### config.mk
export PLATFORM = asap7
export DESIGN_NAME = oscope_frame_reader_flat
export DESIGN_NICKNAME = d
export VERILOG_FILES = /design/src/rtl/oscope_frame_reader_if.sv /design/src/rtl/oscope_frame_reader.sv /design/src/flat_wrapper.sv
export SDC_FILE = /design/constraint.sdc
export NUM_CORES = 1
export LEC_CHECK = 0
export BUFFER_PORTS_ARGS = -buffer_cell BUFx2_ASAP7_75t_R
export CORE_MARGIN = 2.5
export CORE_UTILIZATION = 40
export CORNER = TC
export DETAILED_ROUTE_END_ITERATION = 10
export MAX_ROUTING_LAYER = M5
export PLACE_DENSITY = 0.61
export SYNTH_ARGS = -nofsm -noshare
export SYNTH_HDL_FRONTEND = slang
export SYNTH_SLANG_ARGS = --single-unit
export TNS_END_PERCENT = 100
### constraint.sdc
# times in ps, capacitances in fF
create_clock -name clk -period 640 [get_ports clk]
set_input_delay 64 -clock clk [delete_from_list [all_inputs] [get_ports clk]]
set_output_delay 64 -clock clk [all_outputs]
set_load 2 [all_outputs]
### src/rtl/oscope_frame_reader_if.sv
// Sample stream from the oscilloscope frame reader to the display pipeline.
// Each beat carries the sample, its x index and an end-of-frame flag.
interface oscope_frame_reader_if #(
   parameter int XW = 10
);
   logic signed [7:0] data;
   logic [XW-1:0]     x;
   logic              last;
   logic              valid;
   logic              ready;

   modport master (output data, x, last, valid, input ready);
   modport slave  (input data, x, last, valid, output ready);
endinterface

### src/rtl/oscope_frame_reader.sv
// Oscilloscope readout sequencer: arms the capture block, drains one frame
// into a valid/ready stream, and reports per-frame extrema and trigger status.
module oscope_frame_reader #(
   parameter int DLEN    = 1000,
   parameter int XW      = 10,
   parameter int HOLDOFF = 1024
) (
   input  logic              clk,
   input  logic              rst,
   input  logic              arm_i,
   input  logic              auto_en_i,
   input  logic              abort_i,
   output logic              cap_start_o,
   input  logic              cap_busy_i,
   input  logic              cap_trig_i,
   output logic              cap_read_o,
   input  logic signed [7:0] cap_data_i,
   oscope_frame_reader_if.master m,
   output logic              frame_done_o,
   output logic              frame_trig_o,
   output logic signed [7:0] frame_min_o,
   output logic signed [7:0] frame_max_o,
   output logic              active_o
);

   localparam int CW = XW + 1;
   localparam int HW = (HOLDOFF > 1) ? $clog2(HOLDOFF + 1) : 1;
   localparam logic [CW-1:0] DLEN_C = CW'(DLEN);
   localparam logic [CW-1:0] LAST_C = CW'(DLEN - 1);
   localparam logic [HW-1:0] HOLD_C = HW'(HOLDOFF);

   typedef enum logic [2:0] {
      S_IDLE, S_START, S_WAIT, S_DRAIN, S_DONE
   } state_t;

   state_t            state_q;
   logic              guard_q;
   logic [CW-1:0]     rd_cnt_q;
   logic [HW-1:0]     hold_q;
   logic              cap_start_q;
   logic              frame_done_q;
   logic              frame_trig_q;
   logic signed [7:0] frame_min_q;
   logic signed [7:0] frame_max_q;
   logic signed [7:0] run_min_q;
   logic signed [7:0] run_max_q;
   logic signed [7:0] m_data_q;
   logic [XW-1:0]     m_x_q;
   logic              m_last_q;
   logic              m_valid_q;
   logic              rd_req;
   logic              auto_fire;

   // Read only while the one-entry output register is free or draining this cycle.
   assign rd_req = !rst && !abort_i && (state_q == S_DRAIN) && (rd_cnt_q < DLEN_C)
                   && (!m_valid_q || m.ready);

   // The counter reaches zero on this IDLE cycle, so HOLDOFF idle cycles precede START.
   assign auto_fire = auto_en_i && (hold_q <= HW'(1));

   assign cap_start_o  = cap_start_q;
   assign cap_read_o   = rd_req;
   assign frame_done_o = frame_done_q;
   assign frame_trig_o = frame_trig_q;
   assign frame_min_o  = frame_min_q;
   assign frame_max_o  = frame_max_q;
   assign active_o     = (state_q != S_IDLE);
   assign m.data       = m_data_q;
   assign m.x          = m_x_q;
   assign m.last       = m_last_q;
   assign m.valid      = m_valid_q;

   // Frame sequencer, output stream register and running extrema.
   always_ff @(posedge clk) begin
      if (rst) begin
         state_q      <= S_IDLE;
         guard_q      <= 1'b0;
         rd_cnt_q     <= {CW{1'b0}};
         hold_q       <= {HW{1'b0}};
         cap_start_q  <= 1'b0;
         frame_done_q <= 1'b0;
         frame_trig_q <= 1'b0;
         frame_min_q  <= 8'sd0;
         frame_max_q  <= 8'sd0;
         run_min_q    <= 8'sd0;
         run_max_q    <= 8'sd0;
         m_data_q     <= 8'sd0;
         m_x_q        <= {XW{1'b0}};
         m_last_q     <= 1'b0;
         m_valid_q    <= 1'b0;
      end else begin
         cap_start_q  <= 1'b0;
         frame_done_q <= 1'b0;

         if (abort_i) begin
            m_valid_q <= 1'b0;
         end else if (rd_req) begin
            m_data_q  <= cap_data_i;
            m_x_q     <= rd_cnt_q[XW-1:0];
            m_last_q  <= (rd_cnt_q == LAST_C);
            m_valid_q <= 1'b1;
            rd_cnt_q  <= rd_cnt_q + CW'(1);
            if ((rd_cnt_q == {CW{1'b0}}) || (cap_data_i < run_min_q)) begin
               run_min_q <= cap_data_i;
            end
            if ((rd_cnt_q == {CW{1'b0}}) || (cap_data_i > run_max_q)) begin
               run_max_q <= cap_data_i;
            end
         end else if (m_valid_q && m.ready) begin
            m_valid_q <= 1'b0;
         end

         if (abort_i) begin
            state_q  <= S_IDLE;
            rd_cnt_q <= {CW{1'b0}};
            hold_q   <= HOLD_C;
         end else begin
            case (state_q)
               S_IDLE: begin
                  if (arm_i || auto_fire) begin
                     state_q     <= S_START;
                     cap_start_q <= 1'b1;
                  end else if (hold_q != {HW{1'b0}}) begin
                     hold_q <= hold_q - HW'(1);
                  end
               end
               S_START: begin
                  state_q <= S_WAIT;
                  guard_q <= 1'b1;
               end
               S_WAIT: begin
                  // The first WAIT cycle ignores cap_busy: the capture block may not have raised it yet.
                  if (guard_q) begin
                     guard_q <= 1'b0;
                  end else if (!cap_busy_i) begin
                     state_q      <= S_DRAIN;
                     frame_trig_q <= cap_trig_i;
                     rd_cnt_q     <= {CW{1'b0}};
                  end
               end
               S_DRAIN: begin
                  if ((rd_cnt_q == DLEN_C) && m_valid_q && m.ready) begin
                     state_q      <= S_DONE;
                     frame_done_q <= 1'b1;
                     frame_min_q  <= run_min_q;
                     frame_max_q  <= run_max_q;
                  end
               end
               S_DONE: begin
                  state_q  <= S_IDLE;
                  hold_q   <= HOLD_C;
                  rd_cnt_q <= {CW{1'b0}};
               end
               default: begin
                  state_q <= S_IDLE;
               end
            endcase
         end
      end
   end

endmodule
### src/flat_wrapper.sv
// flat-port wrapper written by rule: the top's interface ports become plain ports
module oscope_frame_reader_flat 
#(
   parameter int DLEN    = 1000,
   parameter int XW      = 10,
   parameter int HOLDOFF = 1024
)
  (clk, rst, arm_i, auto_en_i, abort_i, cap_start_o, cap_busy_i, cap_trig_i, cap_read_o, cap_data_i, frame_done_o, frame_trig_o, frame_min_o, frame_max_o, active_o, m_data, m_x, m_last, m_valid, m_ready);
  oscope_frame_reader_if #(.XW(XW)) m_i ();
  input  logic clk;
  input  logic rst;
  input  logic arm_i;
  input  logic auto_en_i;
  input  logic abort_i;
  output logic cap_start_o;
  input  logic cap_busy_i;
  input  logic cap_trig_i;
  output logic cap_read_o;
  input  logic signed [7:0] cap_data_i;
  output logic frame_done_o;
  output logic frame_trig_o;
  output logic signed [7:0] frame_min_o;
  output logic signed [7:0] frame_max_o;
  output logic active_o;
  output wire logic [$bits(m_i.data)-1:0] m_data;
  output wire logic [$bits(m_i.x)-1:0] m_x;
  output wire logic [$bits(m_i.last)-1:0] m_last;
  output wire logic [$bits(m_i.valid)-1:0] m_valid;
  input wire logic [$bits(m_i.ready)-1:0] m_ready;
  assign m_data = m_i.data;
  assign m_x = m_i.x;
  assign m_last = m_i.last;
  assign m_valid = m_i.valid;
  assign m_i.ready = m_ready;
  oscope_frame_reader #(.DLEN(DLEN), .XW(XW), .HOLDOFF(HOLDOFF)) u_core (.clk(clk), .rst(rst), .arm_i(arm_i), .auto_en_i(auto_en_i), .abort_i(abort_i), .cap_start_o(cap_start_o), .cap_busy_i(cap_busy_i), .cap_trig_i(cap_trig_i), .cap_read_o(cap_read_o), .cap_data_i(cap_data_i), .m(m_i), .frame_done_o(frame_done_o), .frame_trig_o(frame_trig_o), .frame_min_o(frame_min_o), .frame_max_o(frame_max_o), .active_o(active_o));
endmodule
Word level (Yosys, flattened, before mapping)
Index checks and enable logic that the tools add are counted.

word-level totals
  bits in registers = 81
  output and inout bits = 41
  input port bits = 16
  word-level logic and storage cells = 94

cells by class
  eq/ne operators = 14
  reductions and logical operators = 35
  $add $sub $neg = 2
  bitwise operators = 5
  order comparisons = 4
  mux-type cells = 18

operator list
  kind                     number
  $mux W11                 6
  $pmux W11 S2             2
  $eq A11 B10 Y1 const B   2
  $reduce_and A3 Y1        5
  $mux W3                  4
  $pmux W3 S4              1
  $add A11 B1 Y11 const B  1
  $le A11 B1 Y1 const B    1
  $logic_not A11 Y1        1
  $lt A11 B10 Y1 const B   1
  $reduce_bool A11 Y1      1
  $sub A11 B1 Y11 const B  1
  $gt A8 B8 Y1             1
  $logic_and A1 B1 Y1      8
  $lt A8 B8 Y1             1
  $ne A2 B2 Y1 const B     4
  $reduce_and A4 Y1        2
  $eq A3 B2 Y1 const B     2
  $reduce_bool A2 Y1       3
  $reduce_bool A3 Y1       2
  $reduce_or A3 Y1         2
  $not A1 Y1               5
  $logic_or A1 B1 Y1       4
  $mux W1                  4
  10 further kinds         14

Logic depth before layout (Yosys ltp)
Gate-level depths: netlist of the first run.

  depth in word-level cells = 9
  gate-level depth with buffers = 8
  depth with buffers taken out = 7

Least setup slack after synthesis of the first run
OpenSTA, ideal clock, no wires.

  path type = input to register
  from = input port rst
  to = register u_core.rd_cnt_q[8]
  path buffers = 1
  required time = 619.8 ps
  stages = 7
  path slack = 286.7 ps
  library setup time = 20.2 ps
  arrival = 333.1 ps
  cells stage by stage = BUFx6f > OR2x6 > OR5x1 > OR5x2 > OR5x1 > OAI21x1 > AND3x2

on the way
  longest elaborated chain between the ends = 9
  elaborated cells on any way between the ends = 10
  classes of those cells = mux: 4; reduce/logical: 6

ends and longest elaborated chain
  element                           RTL line                    text
  start, declared                   flat_wrapper.sv:11          input logic rst;
  $logic_not A1 Y1                  oscope_frame_reader.sv:55   assign rd_req = !rst && !abort_i && (state_q == S_DRAIN) && (rd_cnt_q < DLEN_C)
  $logic_and A1 B1 Y1 (3 in a row)  oscope_frame_reader.sv:55
  $logic_and A1 B1 Y1               oscope_frame_reader.sv:56   && (!m_valid_q || m.ready);
  $mux W11                          oscope_frame_reader.sv:97   end else if (rd_req) begin
  $mux W11                          oscope_frame_reader.sv:135  end else if (!cap_busy_i) begin
  $mux W11                          oscope_frame_reader.sv:133  if (guard_q) begin
  $pmux W11 S2                      oscope_frame_reader.sv:118  case (state_q)
  end signal, assigned              oscope_frame_reader.sv:102  rd_cnt_q <= rd_cnt_q + CW'(1);
  end signal, assigned              oscope_frame_reader.sv:115  rd_cnt_q <= {CW{1'b0}};
  end signal, assigned              oscope_frame_reader.sv:138  rd_cnt_q <= {CW{1'b0}};
  end, declared                     oscope_frame_reader.sv:38   logic [CW-1:0] rd_cnt_q;

Parallel ways exist; a longest one is shown, timed or not.
A chain may end at the register's enable or synchronous reset.

Worst setup path in the final report of the first run
  from = register u_core.state_q[2]
  to = output port cap_read_o

on the way
  longest elaborated chain between the ends = 4

ends and longest elaborated chain
  element                           RTL line                    text
  start, declared                   oscope_frame_reader.sv:36   state_t state_q;
  start signal, assigned            oscope_frame_reader.sv:76   state_q <= S_IDLE;
  start signal, assigned            oscope_frame_reader.sv:114  state_q <= S_IDLE;
  start signal, assigned            oscope_frame_reader.sv:121  state_q <= S_START;
  $eq A3 B2 Y1                      oscope_frame_reader.sv:55
  $logic_and A1 B1 Y1 (2 in a row)  oscope_frame_reader.sv:55
  $logic_and A1 B1 Y1               oscope_frame_reader.sv:56
  end, declared                     flat_wrapper.sv:18          output logic cap_read_o;

No other way between the ends.

==> results of run 1 <==
-- flip-flops by register name (all words and copies together) (netlist names) --
signal and flops:
u_core.hold_q 11, u_core.rd_cnt_q 11, u_core.m.x 10, u_core.frame_max_o 8
u_core.frame_min_o 8, u_core.m.data 8, u_core.run_max_q 8, u_core.run_min_q 8
u_core.state_q 3, u_core.cap_start_o 1, u_core.frame_done_o 1, u_core.frame_trig_o 1
u_core.guard_q 1, u_core.m.last 1, u_core.m.valid 1
-- worst paths after layout --
kind	from	slack [ps]	depth (start not counted)	endpoint
max	u_core.state_q[2]$_SDFFE_PP0P_	116	5	cap_read_o
min	rst	21	2	u_core.guard_q$_SDFFE_PP0P_
max reg2reg	u_core.rd_cnt_q[3]$_SDFF_PP0_	139	7	u_core.run_min_q[1]$_SDFFE_PP0P_
min reg2reg	u_core.rd_cnt_q[9]$_SDFF_PP0_	65	1	u_core.rd_cnt_q[9]$_SDFF_PP0_
-- final cells by class --
class,instances,area (um^2),share of cell area (%)
clock buffers,16,1.91,3.06
well taps,86,2.51,4.02
repair buffers,57,4.17,6.68
multi-input cells,255,26.9,43.1
flip-flops and latches,81,23.6,37.8
inverters,75,3.30,5.28
-- logic make-up (layout without fill, tap and decap cells) --
logic type,Yosys count,after routing,synth area share (%)
AOI/OAI and AO/OA,105,105,21.6
adders and majority gates,1,1,0.234
xor gates and xnor gates,12,12,3.44
and+or+nand+nor,137,137,22.9
DFF,81,81,42.2
buffers and inverters,102,148,9.71
-- power groups by stage --
stage          sequential (mW)  clock (mW)  combinational (mW)
4_1_cts                  0.156       0.105              0.0309
6_report                 0.156       0.103              0.0307
5_1_grt                  0.156       0.109              0.0325
3_5_place_dp             0.162           0              0.0308
3_3_place_gp             0.162           0              0.0308
2_1_floorplan            0.161           0              0.0269
-- routing by layer --
metal | up-vias | wire (um)
M5 | 0 | 37
M6 | 0 | 0
M1 | 1568 | -
M7 | - | 0
M2 | 2024 | 438
M4 | 43 | 89
M3 | 140 | 528
-- critical path, delay by kind of cell, from the launching register on --
| family | cells | cell delay, ps |
|---|---|---|
| flip-flops | 1 | 76 |
| AND/OR/NAND/NOR | 2 | 150 |
| buffers and inverters | 3 | 161 |
-- placed cells by master, fill, tap and decap left out, types with 10 or more instances in the layout --
| cell type | count |
|---|---|
| OA21x2 | 12 |
| AND2x2 | 20 |
| OA211x2 | 55 |
| NOR2x1 | 17 |
| INVx1 | 74 |
| BUFx2 | 58 |
| NAND2x1 | 26 |
| DFFHQNx1 | 81 |
| AO21x1 | 14 |
| XNOR2x2 | 10 |
| OR3x1 | 34 |
==> results_dict.tcl, run 1 <==
set metrics [dict create \
    synth_seq_cells 81 \
    combPwrFrac_pct 10.6 \
    placedCellCount 554 \
    setup_viol 0 \
    power_density_nw_per_um2 4640 \
    synth_area_leaders "DFFHQNx1 (42%), OA211x2 (11%), INVx1 (5.8%)" \
    p_leak_nw 60.2 \
    layout_min_cycle_time_ps 524 \
    cts_tree "built" \
    synth_top_area_share_pct 42.2 \
    gr-usage-m2_pct 9.86 \
    yosysWarnings 1 \
    yosysMostFrequentCell "DFFHQNx1" \
    clock-root-buffer "BUFx4" \
    die_h_um 16.8 \
    cts_buffers 9 \
    drtIter0Drc 72 \
    netlist_area_um2 56.0 \
    grt_pass1_vias 3567 \
    grtUsagem4_pct 2.39 \
    area_growth_pct 11.5 \
    fin_ws_ps 116 \
    p_switching_mw 0.0674 \
    path_cells "INVx1 > OR5x1 > OR3x1 > INVx2 > BUFx2" \
    internal_power_mw 0.222 \
    fmax_ghz 1.91 \
    fin_util_pct 45.7 \
    p_seq_share_pct 53.8 \
    place.gp.congestion 0.549 \
    synth_largest_area_cell "DFFHQNx1" \
    hold_class "in -> reg" \
    clkTransAtPathRegs_ps 24 \
    synthCells 438 \
    gr-usage-all-layers_pct 6.18 \
    drv_slew 0 \
    diodes 0 \
    dp_hpwl_um 825 \
    clock-sinks 81 \
    drive_above_1_share_pct 39.3 \
    cts_hold_buf 0 \
    top_usage_layer "M2" \
    via_per_inst 6.62 \
    grt_max_degree 40 \
    slew_headroom_pct 48.3 \
    cts_setup_buffers 0 \
    drtPass1Iterations 3 \
    grt_first_pass_wirelength_um 1730 \
    swShare_pct 23.3 \
    die_x_um 16.8 \
    tns_ps 0 \
    avgSynthCellArea_um2 0.128 \
    grt_overflow_total 0 \
    peakVddDrop_v 0.00159 \
    hold_viol_final 0 \
    drc_errors 0 \
    fin_nets 495 \
    p_clk_share_pct 35.6 \
    worstMarginPinSlew_ps 166 \
    endpoint_kind "primary output" \
    ys_top_cells_by_count "DFFHQNx1 (81), INVx1 (74), OA211x2 (55)" \
    yosysSeqAreaShare_pct 42.2 \
    crit_arrival_ps 460 \
    grtUsagem3_pct 9.26 \
    cpPeakStageDelay_ps 91 \
    cts_resized 0 \
    yosysUniqueCellTypes 37 \
    vias 3775 \
    synthArstFlopShare_pct 0 \
    design.portCount 57 \
    design.die.area_um2 283 \
    skew_ps 4.40 \
    worstPathMaxFanout 25 \
    status "finished, final reports clean" \
    core_um2 137 \
    syn-num-nets 454 \
    clk_latency_ps 65 \
    final_area_um2 62.4 \
    p_total_mw 0.290 \
    h-tree-depth 3 \
    drt-total-wl_um 1090 \
    routedWlPerCell_um 1.92 \
    cts.path.max_buffers 2 \
    place_area_um2 60.5 \
    num_rows 43 \
    cp-start-kind "register" \
    timing.hold.ws_ps 20.8 \
    finalNonFillerCells 570 \
    period_share_pct 81.9 \
    ant_nets 0 \
    worstPathRequired_ps 576 \
    rsz0062_at_grt "no" \
    initial_utilization_pct 41.0 \
    maxCapViolCount 0 \
    ys.flop_type "DFFHQNx1" \
    crit_type "reg -> out" \
    cpMaxStageDelayCell "INVx2" \
    fillCellCount 715 \
    dp_slack_ps 114 \
    io_buffers 56 \
]
(Power assumes the default switching activity.)
==> run 2, diff against run 1 <==
- clock period: 640 -> 540 ps (I/O delays scaled with it)
==> run 2 against run 1 <==
Compared with the run above: sequential power up 18%; clock-buffer cell count fell by 1; total power increased by 27%; sequential cell count unchanged; wire length unchanged; die area stayed put; sequential share of layout area decreased by 0.32 points; largest power group unchanged.
==> results_dict.tcl, run 2 (synthesis gave the netlist of run 1 again) <==
set metrics [dict create \
    cts_hold_buf 0 \
    crit_type "reg -> out" \
    dr_wl_m4_um 91 \
    hold_viol_final 0 \
    dp_slack_ps 126 \
    layout_min_cycle_time_ps 419 \
    period_share_pct 77.6 \
    die_h_um 16.8 \
    maxCapViolCount 0 \
    routedWlPerCell_um 1.92 \
    area_growth_pct 12.5 \
    timing.hold.ws_ps 7.10 \
    slew_headroom_pct 55.0 \
    fin_nets 496 \
    design.portCount 57 \
    clock-sinks 81 \
    final_area_um2 63.0 \
    fmax_ghz 2.39 \
    cts_tree "built" \
    io_buffers 56 \
    num_rows 43 \
    path_cells "INVx1 > OR5x1 > OR3x1 > INVx2 > BUFx2" \
    hold_class "in -> reg" \
    worstPathMaxFanout 25 \
    endpoint_kind "primary output" \
    dp_hpwl_um 827 \
    wl_m3_um 511 \
    layout_commonest_cell "DFFHQNx1" \
    initial_utilization_pct 41.0 \
    grt_overflow_total 0 \
    fillCellCount 708 \
    cpMaxStageDelayCell "DFFHQNx1" \
    drv_slew 0 \
    h-tree-depth 3 \
    worstMarginPinSlew_ps 144 \
    rsz0062_at_grt "no" \
    vias 3711 \
    grt_pass1_vias 3459 \
    status "finished, final reports clean" \
    clk_latency_ps 66 \
    place_area_um2 60.6 \
    via_per_inst 6.50 \
    gr-usage-all-layers_pct 6.18 \
    ant_nets 0 \
    final_cell_mix "DFFHQNx1 (81), INVx1 (74), BUFx2 (56), OA211x2 (55), OR3x1 (34)" \
    grt_first_pass_wirelength_um 1730 \
    worstPathRequired_ps 486 \
    cp-start-kind "register" \
    core_um2 137 \
    clkTransAtPathRegs_ps 26 \
    drt-total-wl_um 1090 \
    grt_max_degree 40 \
    power_density_nw_per_um2 5820 \
    fin_ws_ps 121 \
    setup_viol 0 \
    finalNonFillerCells 571 \
    placedCellCount 555 \
    tns_ps 0 \
    clock-root-buffer "BUFx4" \
    peakVddDrop_v 0.00247 \
    cts_buffers 9 \
    drc_errors 0 \
    drive_above_1_share_pct 39.4 \
    drtPass1Iterations 3 \
    cpPeakStageDelay_ps 76 \
    place.gp.congestion 0.550 \
    cts_setup_buffers 0 \
    design.die.area_um2 283 \
    skew_ps 4.66 \
    die_x_um 16.8 \
    p_leak_nw 61.2 \
    wl_m2_um 444 \
    crit_arrival_ps 365 \
    diodes 0 \
    drtIter0Drc 113 \
    cts_resized 0 \
    cts.path.max_buffers 2 \
]
-- run 2: metal layers --
metal / vias to the layer above / GRT usage, % / part of all wire, %
M7: - / - / 0
M6: 0 / - / 0
M5: 0 / 2.15 / 4.3
M4: 48 / 2.13 / 8.3
M3: 139 / 8.95 / 47
M2: 1954 / 10.0 / 41
M1: 1570 / - / -
-- run 2: path summary, 6_finish.rpt --
kind / from / end / slack, ps / cells after the start
max: u_core.state_q[2]$_SDFFE_PP0P_ / cap_read_o / 121 / 5
min: rst / u_core.guard_q$_SDFFE_PP0P_ / 7 / 2
max reg2reg: u_core.state_q[2]$_SDFFE_PP0P_ / u_core.run_max_q[0]$_SDFFE_PP0P_ / 146 / 7
min reg2reg: u_core.rd_cnt_q[9]$_SDFF_PP0_ / u_core.rd_cnt_q[9]$_SDFF_PP0_ / 67 / 1
-- run 2: cell type report --
class / instances / area (um^2) / share of cell area, %
Clock buffer: 15 / 2.29 / 3.63
Clock inverter: 1 / 0.0729 / 0.116
Inverter: 75 / 3.30 / 5.23
Multi-Input combinational cell: 255 / 26.9 / 42.8
Sequential cell: 81 / 23.6 / 37.5
Tap cell: 86 / 2.51 / 3.98
Timing Repair Buffer: 58 / 4.26 / 6.76
-- run 2: power by group --
group	total, mW	switching (mW)	internal [mW]	leakage [nW]
Clock	0.146	0.0627	0.0833	3.23
Sequential	0.184	0.00327	0.181	17.8
Combinational	0.0365	0.0178	0.0187	40.3
-- run 2: stage by stage --
step	total power, mW	utilization, %
after global placement	0.229	44.4
final	0.367	46.1
after global routing	0.378	46.1
after floorplan	0.223	-
after detailed placement	0.229	44.4
after CTS	0.369	46.1
-- run 2: worst max-delay path: cells and delay by family (launching register included) --
family	cells	cell delay, ps
DFF	1	76
and+or+nand+nor	2	100
buffers and inverters	3	116
==> run 3, diff against run 2 <==
- PLACE_DENSITY: 0.61 -> 0.63
- clock period: 540 -> 375 ps (I/O delays scaled with it)
==> run 3 against run 2 <==
Compared with the run above: sequential share of layout area rose by 0.21 points; clock skew fell by 0.51 ps; core utilization fell by 0.22 points; wire length fell by 0.37%; sequential power rose by 44%; first-iteration DRC count rose by 4.4%; clock-buffer cell count fell by 2; hold slack got worse by 2.1 ps; critical path depth did not move; critical path type unchanged; largest power group unchanged.
==> results_dict.tcl, run 3 (synthesis gave the netlist of run 1 again) <==
set metrics [dict create \
    drt-total-wl_um 1090 \
    h-tree-depth 3 \
    layout_commonest_cell "DFFHQNx1" \
    period_share_pct 96.5 \
    skew_ps 4.16 \
    maxCapViolCount 0 \
    drtIter0Drc 118 \
    via_per_inst 6.51 \
    area_growth_pct 11.9 \
    grt_overflow_total 0 \
    cp-start-kind "register" \
    clock-root-buffer "BUFx4" \
    core_um2 137 \
    tns_ps 0 \
    die_x_um 16.8 \
    drv_slew 0 \
    diodes 0 \
    io_buffers 56 \
    crit_start "u_core.state_q[1]$_SDFFE_PP0P_" \
    peakVddDrop_v 0.00260 \
    die_h_um 16.8 \
    vias 3745 \
    drtPass1Iterations 4 \
    hold_class "in -> reg" \
    reg2reg_from "u_core.rd_cnt_q[5]$_SDFF_PP0_" \
    fillCellCount 726 \
    slew_headroom_pct 61.4 \
    cts.path.max_buffers 2 \
    worstMarginPinSlew_ps 123 \
    gr-usage-all-layers_pct 6.20 \
    hp-start "rst" \
    fin_ws_ps 13.3 \
    num_rows 43 \
    layout_min_cycle_time_ps 362 \
    ant_nets 0 \
    design.die.area_um2 283 \
    grt_pass1_vias 3521 \
    status "finished, final reports clean" \
    clock-sinks 81 \
    place.gp.congestion 0.568 \
    dr_wl_m4_um 92 \
    rsz0062_at_grt "no" \
    wl_m2_um 442 \
    grt_max_degree 39 \
    hold_viol_final 0 \
    drc_errors 0 \
    final_cell_mix "DFFHQNx1 (80), INVx1 (74), BUFx2 (59), OA211x2 (55), OR3x1 (34)" \
    wl_m3_um 514 \
    fin_util_pct 45.9 \
    crit_arrival_ps 324 \
    initial_utilization_pct 41.0 \
    cts_buffers 9 \
    fmax_ghz 2.76 \
    worstPathMaxFanout 23 \
    dp_slack_ps 24.0 \
    timing.hold.ws_ps 5.03 \
    crit_type "reg -> out" \
    routedWlPerCell_um 1.90 \
    grt_first_pass_wirelength_um 1750 \
    cts_tree "built" \
    endpoint_kind "primary output" \
    design.portCount 57 \
    setup_viol 0 \
    fin_nets 503 \
    dp_hpwl_um 823 \
    worstPathRequired_ps 338 \
    p_leak_nw 61.1 \
    drive_above_1_share_pct 40.1 \
    power_density_nw_per_um2 7400 \
    clk_latency_ps 65 \
    clkTransAtPathRegs_ps 22 \
]
## run 3: cell types whose count changed in the layout (fill, tap and decap cells not counted)
cell      previous run  this run
BUFx10               4         1
DFFHQNx2             0         1
BUFx2               56        59
INVx3                1         0
BUFx24               1         0
DFFHQNx1            81        80
BUFx6f               0         1
BUFx3                2         7
## run 3: layout make-up
class / count / area [um^2] / share of cell area [%]
flip-flops and latches: 81 / 23.6 / 37.7
inverters: 75 / 3.30 / 5.26
repair buffers: 65 / 4.91 / 7.84
well taps: 86 / 2.51 / 4.00
multi-input cells: 255 / 26.9 / 43.0
clock buffers: 13 / 1.39 / 2.21
## run 3: through the flow
| stage | power, mW | instance area, um^2 | std cells |
|---|---|---|---|
| 3_5_place_dp | 0.330 | 61.1 | 560 |
| 4_1_cts | 0.467 | 62.5 | 573 |
| 3_3_place_gp | 0.330 | 61.1 | 560 |
| 6_report | 0.464 | 62.7 | 575 |
| 2_1_floorplan | 0.321 | 56.0 | 438 |
| 5_1_grt | 0.478 | 62.7 | 575 |
## run 3: routing by layer
metal | up-vias | GRT usage [%] | share of wire [%]
M1 | 1581 | - | -
M2 | 1977 | 10.2 | 41
M3 | 144 | 9.01 | 47
M4 | 43 | 2.46 | 8.4
M5 | 0 | 1.61 | 3.8
M6 | 0 | - | 0
M7 | - | - | 0
## run 3: report_power, final
group          switching, mW  total (mW)  internal, mW  leakage [nW]
combinational         0.0261      0.0537        0.0275          41.6
clock                 0.0805       0.145        0.0644          1.65
sequential           0.00415       0.265         0.261          17.8
total                  0.111       0.464         0.353          61.1
## run 3: path summary, 6_finish.rpt
kind / cells past startpoint / slack, ps / to
setup / recovery: 5 / 13 / cap_read_o
hold / removal: 3 / 5 / u_core.cap_start_o$_SDFF_PP0_
hold reg to reg: 1 / 66 / u_core.rd_cnt_q[9]$_SDFF_PP0_
setup reg to reg: 6 / 34 / u_core.frame_min_o[3]$_SDFFE_PP0P_
## run 3: timing repair
| action | in CTS | in global routing |
|---|---|---|
| resized for setup | 3 | 1 |
| endpoints found under the setup margin | 1 | 1 |
| hold buffers | 0 | 1 |
| hold endpoints to repair | 0 | 1 |
| setup buffers | 0 | 1 |
## run 3: worst max-delay path, cell delays in order, from the launching register on
cell and delay (ps):
DFFHQNx1 74, OR5x1 63, OR3x1 40, INVx2 16, BUFx6f 28, BUFx2 30
